## config.mk

```make
export PLATFORM = asap7
export DESIGN_NAME = ain_debouncer
export DESIGN_NICKNAME = d
export VERILOG_FILES = /design/src/rtl/ain_debouncer.sv
export SDC_FILE = /design/constraint.sdc
export NUM_CORES = 1
export LEC_CHECK = 0
export ABC_AREA = 1
export BUFFER_PORTS_ARGS = -buffer_cell BUFx2_ASAP7_75t_R
export CAP_MARGIN = 40
export CORE_MARGIN = 3
export CORE_UTILIZATION = 52
export CORNER = WC
export CTS_CLUSTER_DIAMETER = 8
export DETAILED_ROUTE_END_ITERATION = 16
export PLACE_DENSITY = 0.76
export SLEW_MARGIN = 5
export SYNTH_ARGS = -nofsm -noshare
export SYNTH_HDL_FRONTEND = slang
export SYNTH_SLANG_ARGS = --single-unit
```

## constraint.sdc

```tcl
# times in ps, capacitances in fF
create_clock -name clk -period 335 [get_ports clk]
set_input_delay 16.75 -clock clk [delete_from_list [all_inputs] [get_ports clk]]
set_output_delay 16.75 -clock clk [all_outputs]
set_load 5 [all_outputs]
```

## src/rtl/ain_debouncer.sv

```systemverilog
// ain_debouncer: synchronizes the two raw push-button levels and drives a
// debounced 2-bit code onto ain for the downstream sequence detector.
// A new code is accepted only after it has been stable for DEBOUNCE_CYCLES
// clocks. Accepted changes pulse ain_changed, and abandoned candidates
// are counted in a saturating glitch counter.
module ain_debouncer #(
  parameter int DEBOUNCE_CYCLES = 16,
  parameter int GLITCH_W        = 8
) (
  input  logic                clk,
  input  logic                reset,
  input  logic [1:0]          btn_raw,
  output logic [1:0]          ain,
  output logic                ain_changed,
  output logic                settling,
  output logic [GLITCH_W-1:0] glitch_count
);

  localparam int CNT_W = $clog2(DEBOUNCE_CYCLES + 1);
  localparam logic [CNT_W-1:0] CNT_LAST = CNT_W'(DEBOUNCE_CYCLES - 1);

  typedef enum logic {
    STABLE   = 1'b0,
    SETTLING = 1'b1
  } state_t;

  state_t              state, state_nxt;
  logic [1:0]          sync1, sync2;
  logic [1:0]          cand, cand_nxt;
  logic [1:0]          ain_nxt;
  logic [CNT_W-1:0]    cnt, cnt_nxt;
  logic                ain_changed_nxt;
  logic [GLITCH_W-1:0] glitch_nxt;

  // Two-flop synchronizer for both button bits. Only sync2 is used past this point.
  // NOTE: sequential state is written with non-blocking assignments so that
  // every flop samples the pre-edge value of its neighbours; with blocking
  // assignments sync2 would pick up btn_raw in the same edge and the
  // synchronizer would collapse to a single stage.
  always_ff @(posedge clk or posedge reset) begin
    if (reset) begin
      sync1 <= 2'b00;
      sync2 <= 2'b00;
    end else begin
      sync1 <= btn_raw;
      sync2 <= sync1;
    end
  end

  // Debounce FSM register plus its datapath (candidate, timer, outputs).
  always_ff @(posedge clk or posedge reset) begin
    if (reset) begin
      state        <= STABLE;
      cand         <= 2'b00;
      cnt          <= '0;
      ain          <= 2'b00;
      ain_changed  <= 1'b0;
      glitch_count <= '0;
    end else begin
      state        <= state_nxt;
      cand         <= cand_nxt;
      cnt          <= cnt_nxt;
      ain          <= ain_nxt;
      ain_changed  <= ain_changed_nxt;
      glitch_count <= glitch_nxt;
    end
  end

  // Next-state logic: time the candidate, accept it, or reject it as a glitch.
  always_comb begin
    // NOTE: every signal driven here gets a hold/default value first, so
    // that no path through the case leaves a variable unassigned and
    // synthesis never infers a latch.
    state_nxt       = state;
    cand_nxt        = cand;
    cnt_nxt         = cnt;
    ain_nxt         = ain;
    ain_changed_nxt = 1'b0;
    glitch_nxt      = glitch_count;

    unique case (state)
      STABLE: begin
        if (sync2 != ain) begin
          cand_nxt  = sync2;
          cnt_nxt   = '0;
          state_nxt = SETTLING;
        end
      end

      SETTLING: begin
        if (sync2 == cand) begin
          if (cnt == CNT_LAST) begin
            ain_nxt         = cand;
            ain_changed_nxt = 1'b1;
            cnt_nxt         = '0;
            state_nxt       = STABLE;
          end else begin
            cnt_nxt = cnt + 1'b1;
          end
        end else begin
          // The candidate moved before it was accepted: count one glitch.
          if (glitch_count != '1) begin
            glitch_nxt = glitch_count + 1'b1;
          end
          if (sync2 == ain) begin
            state_nxt = STABLE;
          end else begin
            cand_nxt = sync2;
            cnt_nxt  = '0;
          end
        end
      end

      default: state_nxt = STABLE;
    endcase
  end

  // The state flop itself is the settling indicator.
  assign settling = (state == SETTLING);

endmodule

```

==> impl_metrics.tcl, run 1 <==
set metrics [dict create \
    synth_seq_area_share_pct 45.0 \
    routed_wire_length_per_instance_microns 1.46 \
    finalInstanceArea_sq_um 25.6 \
    tritoncts "done" \
    io_buffer_count 15 \
    rsz0062_at_grt "true" \
    hold_viol_final 0 \
    clk_pin_slew_ps 59 \
    die-height_microns 12.1 \
    ys_ff_latch 23 \
    dpl_cell_area_sq_um 24.0 \
    insertion_delay_ps 75 \
    critical_path.max_fanout 9 \
    post_synth_instance_area_sq_um 19.4 \
    finalSetupViolCount 0 \
    vias_per_cell 5.35 \
    synth.lib_cells_used.distinct 20 \
    final_replace_weighted_congestion 0.480 \
    cells_traversed_along_the_worst_timing_path "BUFx3 > XOR2x2 > NOR3x1 > BUFx6f > OAI21x1 > NAND2x1" \
    drv_cap 0 \
    mostFrequentLayoutCells "38 x BUFx2, 23 x DFFASRHQNx1, 23 x TIEHIx1" \
    power.leakage_nw 244 \
    finish.net_count 201 \
    period_share_pct 98.7 \
    finClkSkew_ps 8.78 \
    final_common_cell "BUFx2" \
    grt_pass1_wl_microns 577 \
    max_stage_delay_ps 113 \
    insertedDiodeCount 0 \
    period_minus_slack_ps 331 \
    detail_route.drc_violations 0 \
    antenna_left 0 \
    switching_power_w 0.000112 \
    cts_max_path_buffers 2 \
    placementRows 21 \
    grt_pass1_vias 1269 \
    share_clk_of_total_power_pct 14.4 \
    final_slew_violations 0 \
    synthesized_area_divided_by_synthesized_cell_count_sq_um 0.155 \
    floorplan.io_pins 16 \
    cts_max_level 1 \
    crit_required_ps 385 \
    drt-m2-wl_microns 129 \
    cpMaxStageDelayCell "DFFASRHQNx1" \
    netlist_instances 125 \
    power.combinational.fraction_pct 55.5 \
    area_growth_syn_to_layout_pct 32.1 \
    worst_setup_path_end_kind "register" \
    max_slew.worst_pin.slew_ps 156 \
    detailroute.wirelength.m4_microns 21 \
    globalRouteTotalUtil_pct 2.94 \
    die_area_sq_um 147 \
    die_w_microns 12.1 \
    number_of_vias_in_the_routed_layout 1274 \
    routed_wirelength_microns 347 \
    run_status "completed" \
    core_sq_um 34.3 \
    cellPowerDensity_nw_per_um2 10000 \
    m3RoutedLength_microns 191 \
    timing_worst_setup_path_type "reg2reg" \
    cts.root.buffer_cell "BUFx2" \
    grt_start_max_net_pins 24 \
    cts.sinks 23 \
    internal_power_w 0.000145 \
    worst_hold_path_type "in2reg" \
    tritoncts.num_buffers 3 \
    worstPathArrival_ps 381 \
    seqPwrFrac_pct 30.1 \
    initial_core_utilization_pct 56.5 \
    first_iter_violations 19 \
    worst_hold_slack_ps 12.6 \
    drive_gt1_share_pct 36.7 \
    firstDrtPassIters 2 \
    ir_worst_vdd_mv 2.53 \
    critical_path.startpoint_type "register" \
    globalRoute.totalOverflow 0 \
    switching_share_pct 43.7 \
    total_of_warnings_raised_by_yosys 1 \
    relative_slew_slack_pct 51.4 \
    dpl.hpwl_microns 275 \
    max_freq_mhz 3020 \
]
==> final timing paths <==
kind	start	endpoint	slack, ps	cells after the start
worst max-delay path	sync2[1]	cand[0]	4	6
worst min-delay path	btn_raw[1]	sync1[1]	13	4
min in group asynchronous	reset	glitch_count[6]	16	4
worst max register to register	sync2[1]	cand[0]	4	6
max in group asynchronous	reset	glitch_count[0]	270	4
worst min register to register	sync1[0]	sync2[0]	58	1
==> cell type report <==
cell class | instances | area (sq um)
flip-flops and latches | 23 | 8.72
tie cells | 23 | 1.01
inverters | 23 | 1.09
fillers | 175 | 8.70
well taps | 42 | 1.22
clock buffers | 4 | 0.423
repair buffers | 45 | 3.54
multi-input cells | 78 | 9.58
==> cells in the mapped netlist <==
cell | n | area (sq um)
OA21x2 | 1 | 0.102
NOR2x1 | 7 | 0.612
INVx2 | 2 | 0.117
TIEHIx1 | 1 | 0.0437
AOI21x1 | 4 | 0.467
NAND3x2 | 1 | 0.292
INVx1 | 20 | 0.875
NOR2x2 | 3 | 0.437
AND3x1 | 2 | 0.175
DFFASRHQNx1 | 23 | 8.72
INVx5 | 1 | 0.102
XOR2x2 | 10 | 1.60
NAND2x1 | 17 | 1.49
NOR3x1 | 1 | 0.160
OAI21x1 | 18 | 2.10
NAND2x2 | 2 | 0.292
AO21x1 | 2 | 0.175
NAND3x1 | 7 | 1.12
XOR2x1 | 1 | 0.175
XNOR2x2 | 2 | 0.321
==> cell families after synthesis <==
logic type	after synthesis	synth area share, %
xor+xnor	13	10.8
buf+inv	23	5.64
other cells	1	0.226
compound gates	25	14.7
simple gates	40	23.6
flops	23	45.0
==> registers in the layout, indices dropped and copies added, names as in the netlist <==
register and cells:
ain 2, ain_changed 1, cand 2, cnt 5
glitch_count 8, settling 1, sync1 2, sync2 2
==> metal layers <==
layer | vias up | part of all wire (%) | global-route usage [%]
M1 | 502 | - | -
M2 | 714 | 37 | 5.82
M3 | 45 | 55 | 6.49
M4 | 13 | 6.1 | 1.18
M5 | 0 | 1.4 | 0.655
M6 | 0 | 0 | 0
M7 | - | 0 | 0
==> stage by stage <==
step	setup slack, ps	power (W)	cells	TNS, ps	utilization (%)
after detailed placement	-3.12	0.000216	220	-4.97	69.9
after global routing	-6.89	0.000267	238	-33.2	74.6
after global placement	1.76	0.000213	220	0	69.9
after floorplan	-16.8	0.000183	147	-53.5	-
after CTS	0.0773	0.000256	235	0	73.9
final	4.22	0.000257	238	0	74.6
==> worst max-delay path: cells and delay by family, from the launching register on <==
kind | cells | cell delay (ps)
flip-flops | 1 | 113
buffers and inverters | 2 | 82
XOR/XNOR | 1 | 47
AND/OR/NAND/NOR | 2 | 43
AO/OA/AOI/OAI | 1 | 19
==> power by group through the flow <==
| stage | Sequential, W | Clock, W | Combinational (W) |
|---|---|---|---|
| after global placement | 0.0000795 | 0 | 0.000134 |
| final | 0.0000774 | 0.0000369 | 0.000143 |
| after CTS | 0.0000775 | 0.0000371 | 0.000141 |
| after global routing | 0.0000783 | 0.0000394 | 0.000149 |
| after detailed placement | 0.0000798 | 0 | 0.000136 |
| after floorplan | 0.0000815 | 0 | 0.000102 |
==> repair_timing <==
| item | in CTS | in global routing |
|---|---|---|
| setup endpoints to repair | 10 | 16 |
| setup buffers | 4 | 3 |
| hold buffers | 7 | 0 |
| endpoints found under the hold margin | 25 | 0 |
| pin swaps | 0 | 11 |
| cloned | 0 | 0 |
| resized for setup | 2 | 3 |
(Power assumes the default switching activity.)
==> inputs of run 2 (changes only) <==
--- a/config.mk
+++ b/config.mk
@@ -7,10 +7,10 @@
 export LEC_CHECK = 0
 export ABC_AREA = 1
 export BUFFER_PORTS_ARGS = -buffer_cell BUFx2_ASAP7_75t_R
-export CAP_MARGIN = 40
 export CORE_MARGIN = 3
 export CORE_UTILIZATION = 52
 export CORNER = WC
+export CTS_BUF_LIST = BUFx16f_ASAP7_75t_R
 export CTS_CLUSTER_DIAMETER = 8
 export DETAILED_ROUTE_END_ITERATION = 16
 export PLACE_DENSITY = 0.76
==> run 2 against run 1 <==
Against the previous run:
- global-route usage is 0.11 points higher
- critical path depth is 1 lower
- clock-buffer cell count fell by 1
- register-to-register slack better by 3 ps
- core utilization is 0.085 points lower
- wire length unchanged
- via count shrank 2.9%
- flip-flop and latch count unchanged
- first-iteration DRC count fell by 63%
- non-clock buffer count fell by 8
- fmax up 0.79%
- setup slack gained 2.6 ps
- largest power group unchanged
==> impl_metrics.tcl, run 2 (synthesized netlist as in run 1, its figures left out) <==
set metrics [dict create \
    largestRegisters "glitch_count x8, cnt x5" \
    insertion_delay_ps 51 \
    run_status "completed" \
    mostFrequentLayoutCells "31 x BUFx2, 23 x DFFASRHQNx1, 23 x TIEHIx1" \
    finClkSkew_ps 2.37 \
    max_slew.worst_pin.slew_ps 151 \
    cts_max_path_buffers 2 \
    worstPathArrival_ps 347 \
    hold_start "btn_raw[0]" \
    timing.rr.start "sync2[0]" \
    dpl_cell_area_sq_um 24.0 \
    cpMaxStageDelayCell "DFFASRHQNx1" \
    fin_util_pct 74.5 \
    power.combinational.fraction_pct 47.4 \
    power.leakage_nw 247 \
    drv_cap 0 \
    insertedDiodeCount 0 \
    core_sq_um 34.3 \
    max_freq_mhz 3050 \
    relative_slew_slack_pct 52.7 \
    worst_setup_path_end_kind "register" \
    grt_pass1_wl_microns 590 \
    initial_core_utilization_pct 56.5 \
    critical_path.n_buffers_inverters 1 \
    critical_path.top_delay_family "flip-flops" \
    max_stage_delay_ps 104 \
    first_iter_violations 7 \
    floorplan.io_pins 16 \
    grt_pass1_vias 1267 \
    detail_route.drc_violations 0 \
    finalInstanceArea_sq_um 25.6 \
    final_replace_weighted_congestion 0.480 \
    crit_required_ps 354 \
    critical_path.startpoint_type "register" \
    number_of_vias_in_the_routed_layout 1237 \
    min_delay_path_depth 3 \
    ir_worst_vdd_mv 3.61 \
    worst_hold_path_type "in2reg" \
    share_clk_of_total_power_pct 25.2 \
    routed_wirelength_microns 347 \
    placementRows 21 \
    detailroute.wirelength.m4_microns 23 \
    cellPowerDensity_nw_per_um2 11300 \
    final_slew_violations 0 \
    largest_reg_by_ff_count "glitch_count" \
    die_area_sq_um 147 \
    critical_path.max_fanout 4 \
    switching_share_pct 39.9 \
    timing_worst_setup_path_type "reg2reg" \
    flip_flop_count_of_the_largest_register_all_copies_and_words_added 8 \
    internal_power_w 0.000173 \
    drt-m2-wl_microns 124 \
    min_to "sync1[0]" \
    finalSetupTns_ps 0 \
    tritoncts.num_buffers 3 \
    critical_path.reg2reg.endpoint "glitch_count[2]" \
    clk_pin_slew_ps 16 \
    cts.root.buffer_cell "BUFx16f" \
    cells_traversed_along_the_worst_timing_path "XNOR2x2 > AOI21x1 > BUFx3 > NAND3x1 > NAND2x1" \
    switching_power_w 0.000115 \
    final.fill_count 162 \
    globalRoute.totalOverflow 0 \
    io_buffer_count 15 \
    cts_max_level 1 \
    m3RoutedLength_microns 191 \
    cts.sinks 23 \
    tritoncts "done" \
    routed_wire_length_per_instance_microns 1.51 \
    vias_per_cell 5.38 \
    antenna_left 0 \
    worst-r2r-setup-slack_ps 7 \
    period_share_pct 98.0 \
    hold_viol_final 0 \
    globalRouteTotalUtil_pct 3.05 \
    die_w_microns 12.1 \
    die-height_microns 12.1 \
    seqPwrFrac_pct 27.4 \
    finalSetupViolCount 0 \
    firstDrtPassIters 2 \
    period_minus_slack_ps 328 \
    r2r_cells 5 \
    grt_start_max_net_pins 24 \
    dpl.hpwl_microns 275 \
    final_common_cell "BUFx2" \
    drive_gt1_share_pct 34.6 \
    area_growth_syn_to_layout_pct 31.9 \
    rsz0062_at_grt "true" \
    finish.net_count 193 \
]
## run 2: area by class of cell
type,count,area [sq um],area share [%]
clock buffer,3,0.962,3.76
clock inverter,1,0.0583,0.228
inverter,23,1.11,4.34
multi-input combinational,78,9.58,37.5
sequential,23,8.72,34.1
tap,42,1.22,4.79
tie,23,1.01,3.94
timing repair buffer,37,2.90,11.4
## run 2: worst min-delay path, delay by kind of cell
kind	cells	cell delay (ps)
buf+inv	3	75
## run 2: worst max path at each step
stage / from / endpoint / slack (ps) / cells after the start
2_1_floorplan: glitch_count[0] / glitch_count[0] / -17 / 6
3_3_place_gp: sync2[1] / cand[1] / 2 / 6
3_5_place_dp: sync2[0] / glitch_count[1] / -3 / 5
4_1_cts: sync2[1] / cand[1] / 3 / 6
5_1_grt: sync2[0] / glitch_count[1] / -3 / 5
6_report: sync2[0] / glitch_count[2] / 7 / 5
## run 2: layer usage
layer / global-route usage [%] / share of wire (%) / vias to the layer above
M1: - / - / 486
M2: 5.89 / 36 / 703
M3: 6.61 / 55 / 34
M4: 1.34 / 6.6 / 14
M5: 0.900 / 2.0 / 0
M6: 0 / 0 / 0
M7: 0 / 0 / -
## run 2: metrics by stage
step / worst slack [ps] / power, W / std cells / hold slack [ps]
floorplan: -16.8 / 0.000183 / 147 / -2.11
global route: -2.56 / 0.000300 / 230 / 20.2
detailed placement: -3.12 / 0.000216 / 220 / 23.7
finish: 6.82 / 0.000289 / 230 / 20.4
CTS: 3.27 / 0.000291 / 230 / 19.1
global placement: 1.76 / 0.000213 / 220 / 23.8
## run 2: power by group through the flow
stage	combinational [W]	sequential [W]	clock (W)
floorplan	0.000102	0.0000815	0
global placement	0.000134	0.0000795	0
detailed placement	0.000136	0.0000798	0
CTS	0.000138	0.0000792	0.0000734
global route	0.000143	0.0000800	0.0000765
finish	0.000137	0.0000791	0.0000728
## run 2: repair_timing
action	CTS	global route
pin swaps	0	1
gates resized for setup	2	4
setup buffers	2	0
hold endpoints to repair	2	0
setup endpoints to repair	5	7
hold buffers	4	0
